`config.mk`:
```
export PLATFORM = ihp-sg13g2
export DESIGN_NAME = fp_mul_pipe
export DESIGN_NICKNAME = d
export VERILOG_FILES = /design/src/rtl/fp_mul_pipe.sv
export SDC_FILE = /design/constraint.sdc
export NUM_CORES = 2
export LEC_CHECK = 0
export ABC_CLOCK_PERIOD_IN_PS = 4000
export BUFFER_PORTS_ARGS = -buffer_cell sg13g2_buf_1
export CAP_MARGIN = 40
export CORE_UTILIZATION = 48
export DETAILED_ROUTE_END_ITERATION = 10
export HOLD_SLACK_MARGIN = 0.03
export PLACE_DENSITY = 0.7
export SETUP_SLACK_MARGIN = 0.05
export SYNTH_ARGS = -nofsm -noshare
export SYNTH_HDL_FRONTEND = slang
export SYNTH_SLANG_ARGS = --single-unit
```
`constraint.sdc`:
```
create_clock -name clk -period 4 [get_ports clk]
set_clock_uncertainty 0.1 [all_clocks]
set_input_delay 0 -clock clk [delete_from_list [all_inputs] [get_ports clk]]
set_output_delay 0 -clock clk [all_outputs]
set_load 0.02 [all_outputs]
```
`src/rtl/fp_mul_pipe.sv`:
```
// fp_mul_pipe: pipelined floating-point multiplier (S1 classify, S2 multiply, S3 normalise/round/pack).
// Build option FP_MUL_RNE_EN selects round-to-nearest-even; when undefined the result truncates toward zero.
module fp_mul_pipe #(
    parameter int EXP_W = 8,
    parameter int MAN_W = 23
) (
    input  logic                 clk,
    input  logic                 rst,
    input  logic                 in_valid,
    output logic                 in_ready,
    input  logic [EXP_W+MAN_W:0] a,
    input  logic [EXP_W+MAN_W:0] b,
    output logic                 out_valid,
    input  logic                 out_ready,
    output logic [EXP_W+MAN_W:0] prod,
    output logic [3:0]           flags
);
    localparam int W  = 1 + EXP_W + MAN_W;
    localparam int PW = 2 * MAN_W + 2;
    localparam logic signed [EXP_W+1:0] BIAS   = (EXP_W+2)'((1 << (EXP_W - 1)) - 1);
    localparam logic signed [EXP_W+1:0] E_ONE  = (EXP_W+2)'(1);
    localparam logic signed [EXP_W+1:0] E_MAX  = (EXP_W+2)'((1 << EXP_W) - 1);
    localparam logic signed [EXP_W+1:0] E_ZERO = '0;
    localparam logic [W-1:0] QNAN = {1'b0, {EXP_W{1'b1}}, 1'b1, {(MAN_W-1){1'b0}}};

    logic advance;
    assign advance  = !out_valid || out_ready;
    assign in_ready = advance;

    // Operand capture register
    logic         r1_valid;
    logic [W-1:0] r1_a, r1_b;

    // S1: unpack and classify
    logic [EXP_W-1:0]        ea, eb;
    logic [MAN_W-1:0]        fa, fb;
    logic                    a_zero, b_zero, a_inf, b_inf, a_nan, b_nan;
    logic                    s1_sign, s1_special, s1_invalid;
    logic [W-1:0]            s1_word;
    logic signed [EXP_W+1:0] s1_e;

    assign ea = r1_a[W-2 -: EXP_W];
    assign eb = r1_b[W-2 -: EXP_W];
    assign fa = r1_a[MAN_W-1:0];
    assign fb = r1_b[MAN_W-1:0];

    always_comb begin
        a_zero     = (ea == '0);
        b_zero     = (eb == '0);
        a_inf      = (ea == '1) && (fa == '0);
        b_inf      = (eb == '1) && (fb == '0);
        a_nan      = (ea == '1) && (fa != '0);
        b_nan      = (eb == '1) && (fb != '0);
        s1_sign    = r1_a[W-1] ^ r1_b[W-1];
        s1_invalid = a_nan || b_nan || (a_zero && b_inf) || (a_inf && b_zero);
        s1_special = a_nan || b_nan || a_inf || b_inf || a_zero || b_zero;
        if (s1_invalid)
            s1_word = QNAN;
        else if (a_inf || b_inf)
            s1_word = {s1_sign, {EXP_W{1'b1}}, {MAN_W{1'b0}}};
        else
            s1_word = {s1_sign, {(W-1){1'b0}}};
        s1_e = $signed({2'b00, ea}) + $signed({2'b00, eb}) - BIAS;
    end

    logic                    r2_valid, r2_sign, r2_special, r2_invalid;
    logic [W-1:0]            r2_word;
    logic [MAN_W:0]          r2_ma, r2_mb;
    logic signed [EXP_W+1:0] r2_e;

    logic                    r3_valid, r3_sign, r3_special, r3_invalid;
    logic [W-1:0]            r3_word;
    logic [PW-1:0]           r3_p;
    logic signed [EXP_W+1:0] r3_e;

    // S3: normalise, round, range-check, pack
    logic [MAN_W-1:0]        frac_pre, frac_rnd;
    logic                    guard, sticky, round_inc, carry, inexact;
    logic signed [EXP_W+1:0] e_norm, e_rnd;
    logic [W-1:0]            s3_res;
    logic [3:0]              s3_flags;

    always_comb begin
        if (r3_p[PW-1]) begin
            frac_pre = r3_p[PW-2 -: MAN_W];
            guard    = r3_p[MAN_W];
            sticky   = |r3_p[MAN_W-1:0];
            e_norm   = r3_e + E_ONE;
        end else begin
            frac_pre = r3_p[PW-3 -: MAN_W];
            guard    = r3_p[MAN_W-1];
            sticky   = |r3_p[MAN_W-2:0];
            e_norm   = r3_e;
        end
`ifdef FP_MUL_RNE_EN
        round_inc = guard && (sticky || frac_pre[0]);
`else
        round_inc = 1'b0;
`endif
        {carry, frac_rnd} = {1'b0, frac_pre} + {{MAN_W{1'b0}}, round_inc};
        e_rnd   = carry ? (e_norm + E_ONE) : e_norm;
        inexact = guard || sticky;

        if (r3_special) begin
            s3_res   = r3_word;
            s3_flags = {r3_invalid, 3'b000};
        end else if (e_rnd >= E_MAX) begin
            s3_res   = {r3_sign, {EXP_W{1'b1}}, {MAN_W{1'b0}}};
            s3_flags = 4'b0101;
        end else if (e_rnd <= E_ZERO) begin
            s3_res   = {r3_sign, {(W-1){1'b0}}};
            s3_flags = 4'b0011;
        end else begin
            s3_res   = {r3_sign, e_rnd[EXP_W-1:0], frac_rnd};
            s3_flags = {3'b000, inexact};
        end
    end

    // Only the valid bits and output registers are reset; payload registers are qualified by them.
    always_ff @(posedge clk) begin
        if (rst) begin
            r1_valid  <= 1'b0;
            r2_valid  <= 1'b0;
            r3_valid  <= 1'b0;
            out_valid <= 1'b0;
            prod      <= '0;
            flags     <= '0;
        end else if (advance) begin
            r1_valid   <= in_valid;
            r1_a       <= a;
            r1_b       <= b;

            r2_valid   <= r1_valid;
            r2_sign    <= s1_sign;
            r2_special <= s1_special;
            r2_invalid <= s1_invalid;
            r2_word    <= s1_word;
            r2_ma      <= {1'b1, fa};
            r2_mb      <= {1'b1, fb};
            r2_e       <= s1_e;

            r3_valid   <= r2_valid;
            r3_sign    <= r2_sign;
            r3_special <= r2_special;
            r3_invalid <= r2_invalid;
            r3_word    <= r2_word;
            r3_p       <= {{(MAN_W+1){1'b0}}, r2_ma} * {{(MAN_W+1){1'b0}}, r2_mb};
            r3_e       <= r2_e;

            out_valid  <= r3_valid;
            if (r3_valid) begin
                prod  <= s3_res;
                flags <= s3_flags;
            end
        end
    end
endmodule

```
Yosys cells after proc, flatten, opt, wreduce, memory -nomap -nowiden
Index checks and enable logic that the tools add are counted.
Storage, ports and cells
  input port bits: 68
  word-level logic and storage cells: 69
  register bits after elaboration: 288
  output and inout bits: 38
Operators by class
  multipliers: 1
  reduce and logical (&&, ||, !) cells: 27
  add/sub/neg operators: 3
  equality and inequality tests: 2
  order comparisons: 2
  bitwise gates (word level): 2
  multiplexer cells: 11
Operator list (count)
  $mux W31: 3
  $mul A24 B24 Y48: 1
  $logic_not A23 Y1: 2
  $reduce_bool A23 Y1: 2
  $mux W32: 1
  $mux W23: 1
  $reduce_or A23 Y1: 1
  $reduce_or A22 Y1: 1
  $eq A8 B8 Y1 const B: 2
  $logic_not A8 Y1: 2
  $add A10 B2 Y10 const B: 1
  $ge A10 B9 Y1 const B: 1
  $le A10 B1 Y1 const B: 1
  $logic_or A1 B1 Y1: 10
  $mux W10: 1
  $sub A9 B7 Y10 const B: 1
  $add A8 B8 Y9: 1
  $logic_and A1 B1 Y1: 6
  $mux W4: 1
  $reduce_and A2 Y1: 2
  $mux W3: 1
  $mux W1: 2
  $mux W2: 1
  $logic_not A1 Y1: 1
  other kinds (2): 2

Depth between registers and ports, before layout
  depth after elaboration: 7
  gate-level depth with buffers: 37
  mapped depth without buffers: 26

Least setup slack after synthesis
No wires, ideal clock.
  path type: flip-flop to flip-flop
  start: reg r2_ma[6]
  end: reg r3_p[36]
  setup time: 121 ps
  data required time: 3779 ps
  cell stages (with the launch flop): 35
  slack: 22 ps
  clock period less this slack: 3978 ps
  arrival: 3756 ps
  buffers on the path: 9
  path through: dfrbpq_1 buf_16 buf_16 buf_8 nand4_1 o21ai_1 buf_1 xor2_1 xnor2_1 xnor2_1 or3_1 and3_1 a221oi_1 buf_1 xor2_1 xnor2_1 xnor2_1 buf_1 mux2_1 nand2b_1 o21ai_1 a221oi_1 o21ai_1 a21o_2 buf_8 a21oi_2 buf_8 o21ai_1 a22oi_1 buf_4 a21o_1 o21ai_1 a221oi_1 xor2_1 o21ai_1
Between the ends
  cells in the longest elaborated chain, start to end: 1
Ends and longest elaborated chain
  start: declaration: RTL line 68  | logic [MAN_W:0] r2_ma, r2_mb;
  start signal: assignment: RTL line 138  | r2_ma <= {1'b1, fa};
  $mul A24 B24 Y48: RTL line 147  | r3_p <= {{(MAN_W+1){1'b0}}, r2_ma} * {{(MAN_W+1){1'b0}}, r2_mb};
  end signal: assignment: RTL line 147
  end: declaration: RTL line 73  | logic [PW-1:0] r3_p;
Every way passes these cells.
A chain may end at the register's enable or synchronous reset.

Worst setup path in the final report
  start: reg r2_ma[5]
  end: reg r3_p[40]
Same word-level chain as after synthesis.

==> impl_metrics.env <==
export IMPL_status="finished with violations"
export IMPL_failed_checks="negative setup slack"
export IMPL_drc=0
export IMPL_fin_util_pct=61.2
export IMPL_post_drt_wl_per_cell_um=22.4
export IMPL_initial_utilization_pct=48.3
export IMPL_synth_comb_area_leader="simple AND/OR/NAND/NOR gates"
export IMPL_die_w_um=419
export IMPL_synth_seq_cells=230
export IMPL_synth_compound_area_share_pct=19.1
export IMPL_io_buffers=105
export IMPL_mostFrequentLayoutCells="2054 x buf_1, 942 x nand2_1, 737 x xnor2_1, 661 x o21ai_1, 423 x nor2_1"
export IMPL_fin_ws_ps=-672
export IMPL_reg2regPathDepth=38
export IMPL_dieArea_um2=176000
export IMPL_taps=0
export IMPL_drv_fanout=0
export IMPL_required_ps=4050
export IMPL_clkSinkCount=230
export IMPL_r2r_end="r3_p[40]"
export IMPL_via_per_inst=5.86
export IMPL_hold_end="r1_b[24]"
export IMPL_synthSimpleGateAreaFrac_pct=29.1
export IMPL_core_um2=146000
export IMPL_finalSetupTns_ps=-11880
export IMPL_dp_hpwl_um=147000
export IMPL_layout_commonest_cell="buf_1"
export IMPL_clockBufferDepth=3
export IMPL_drive_gt1_share_pct=7.64
export IMPL_dr_pass1_iters=5
export IMPL_drtAntennaViolNets=0
export IMPL_slew_viol_final=0
export IMPL_root_buffer="buf_16"
export IMPL_hold_viol_final=0
export IMPL_clock_latency_ps=270
export IMPL_path_clk_slew_ps=30
export IMPL_maxSlewHeadroom_pct=68.9
export IMPL_path_max_fanout=8
export IMPL_synthMuxAreaShare_pct=4.03
export IMPL_drt_wl_total_um=183000
export IMPL_min_from="b[24]"
export IMPL_fin_crit_sh_pct=117
export IMPL_start_kind="flop"
export IMPL_syn_inst=5958
export IMPL_ys_seq_area_share_pct=15.9
export IMPL_place_ws_ps=-588
export IMPL_cpMaxStageDelayCell="a221oi_1"
export IMPL_rsz0062_at_grt="true"
export IMPL_io_pins=106
export IMPL_yosysWarnings=1
export IMPL_maxCapViolCount=0
export IMPL_path_common_cell="o21ai_1"
export IMPL_grt_overflow=0
export IMPL_gp_congestion=0.501
export IMPL_fin_nets=8235
export IMPL_drt_iter0_drc=3482
export IMPL_rows=101
export IMPL_htree_levels=3
export IMPL_cpPeakStageDelay_ps=230
export IMPL_end_kind="flop"
export IMPL_synth_xor_area_share_pct=20.8
export IMPL_antenna_found_initial=0
export IMPL_num_antenna_cells=0
export IMPL_die_y_um=419
export IMPL_grt_pass1_vias=43600
export IMPL_stdcell_count=8169
export IMPL_worst_pin_slew_ps=779
export IMPL_synthDistinctLibCells=43
export IMPL_max_freq_mhz=214
export IMPL_min_period_ps=4670
export IMPL_grt_use_total_pct=13.0
export IMPL_grt_pass1_wl_um=283000
export IMPL_syn_avg_cell_area_um2=11.9
export IMPL_reg2reg_slack_ps=-670
export IMPL_crit_type="flop to flop"
export IMPL_dp_cells=7840
export IMPL_finalSetupViolCount=26
export IMPL_grt_max_degree=9
export IMPL_hp_class="input pin to flop"
export IMPL_cts_buffers=38
export IMPL_netlist_area_um2=70800
export IMPL_hold_path_depth=3
export IMPL_syn_to_final_growth_pct=26.6
export IMPL_via_count=47900
export IMPL_r2r_start="r2_ma[5]"
export IMPL_worstPathArrival_ps=4720
export IMPL_tritoncts="done"
## state kept, by name (all words and copies together), names as in the netlist, 3 cells and up
name	count
r3_p	48
r1_a	32
r2_e	10
r1_b	32
r2_ma	23
r3_word	3
r2_mb	23
r3_e	10
r2_word	3
flags	4
prod	32
## stage by stage
stage | hold slack (ps) | area [um^2]
floorplan | -4.43 | 72400
global placement | 63.7 | 84000
detailed placement | 70.3 | 84000
CTS | 92.8 | 88700
global route | 99.9 | 89600
finish | 180 | 89600
## synth_stat cells (all sizes together)
| library cell | count | share of area, % |
|---|---|---|
| nand2 | 978 | 10 |
| xnor2 | 737 | 15 |
| o21ai | 661 | 8.5 |
| buf | 615 | 9.9 |
| nor2 | 439 | 4.5 |
| a21oi | 326 | 4.3 |
| xor2 | 278 | 5.7 |
| dfrbpq | 230 | 16 |
| and2 | 179 | 2.3 |
| mux2 | 157 | 4.0 |
| or2 | 157 | 2.0 |
| a22oi | 149 | 2.3 |
| inv | 138 | 1.1 |
| a21o | 125 | 2.2 |
| nand2b | 123 | 1.6 |
| nor2b | 103 | 1.3 |
| nand4 | 97 | 1.5 |
| nand3 | 94 | 1.2 |
| a221oi | 90 | 1.8 |
| nor3 | 84 | 1.1 |
| nor4 | 58 | 0.91 |
| and4 | 36 | 0.74 |
| nand3b | 34 | 0.61 |
| and3 | 32 | 0.57 |
| or3 | 29 | 0.52 |
| or4 | 8 | 0.16 |
| tiehi | 1 | 0.010 |
## layout make-up
| type | count | area, um^2 |
|---|---|---|
| fillers | 8139 | 56800 |
| multi-input cells | 4974 | 52200 |
| repair buffers | 2555 | 21800 |
| flip-flops and latches | 230 | 11300 |
| clock buffers | 41 | 1860 |
| tie cells | 230 | 1670 |
| inverters | 138 | 764 |
| clock inverters | 1 | 7.26 |
## kinds of logic (layout without fill, tap and decap cells)
logic type / after synthesis / count (layout)
AOI/OAI and AO/OA: 1351 / 1351
xor gates and xnor gates: 1015 / 1015
buffers and inverters: 753 / 2735
DFF: 230 / 230
muxes: 157 / 157
other: 1 / 230
and+or+nand+nor: 2451 / 2451
## worst max path at each step
stage          startpoint       end  slack (ps)  depth (start not counted)
5_1_grt          r2_ma[5]  r3_p[44]        -920                         34
4_1_cts          r2_ma[8]  r3_p[44]        -330                         30
2_1_floorplan    r2_ma[6]  r3_p[36]          50                         31
6_report         r2_ma[5]  r3_p[40]        -670                         38
3_3_place_gp     r2_ma[6]  r3_p[40]        -500                         31
3_5_place_dp     r2_ma[6]  r3_p[40]        -590                         32
## worst max-delay path, delay by kind of cell (launching register included)
| kind | cells | cell delay [ps] |
|---|---|---|
| buf+inv | 12 | 1150 |
| xor+xnor | 3 | 410 |
| simple gates | 10 | 900 |
| flops | 1 | 180 |
| compound gates | 13 | 1780 |
## layer usage
layer	wire length, um	GRT usage [%]
Metal2	96600	35.5
Metal3	65100	16.7
Metal4	21300	1.84
Metal5	143	0
## repair_timing
item	4_1_cts	5_1_grt
pin swaps	172	181
hold buffers	70	0
setup endpoints to repair	25	32
setup buffers	154	91
endpoints found under the hold margin	69	0
gates cloned	0	0
gates resized for setup	113	98
Power is left out: the tool's default activity adds up to more than one toggle a clock period on the data nets, which glitch-free logic cannot reach.
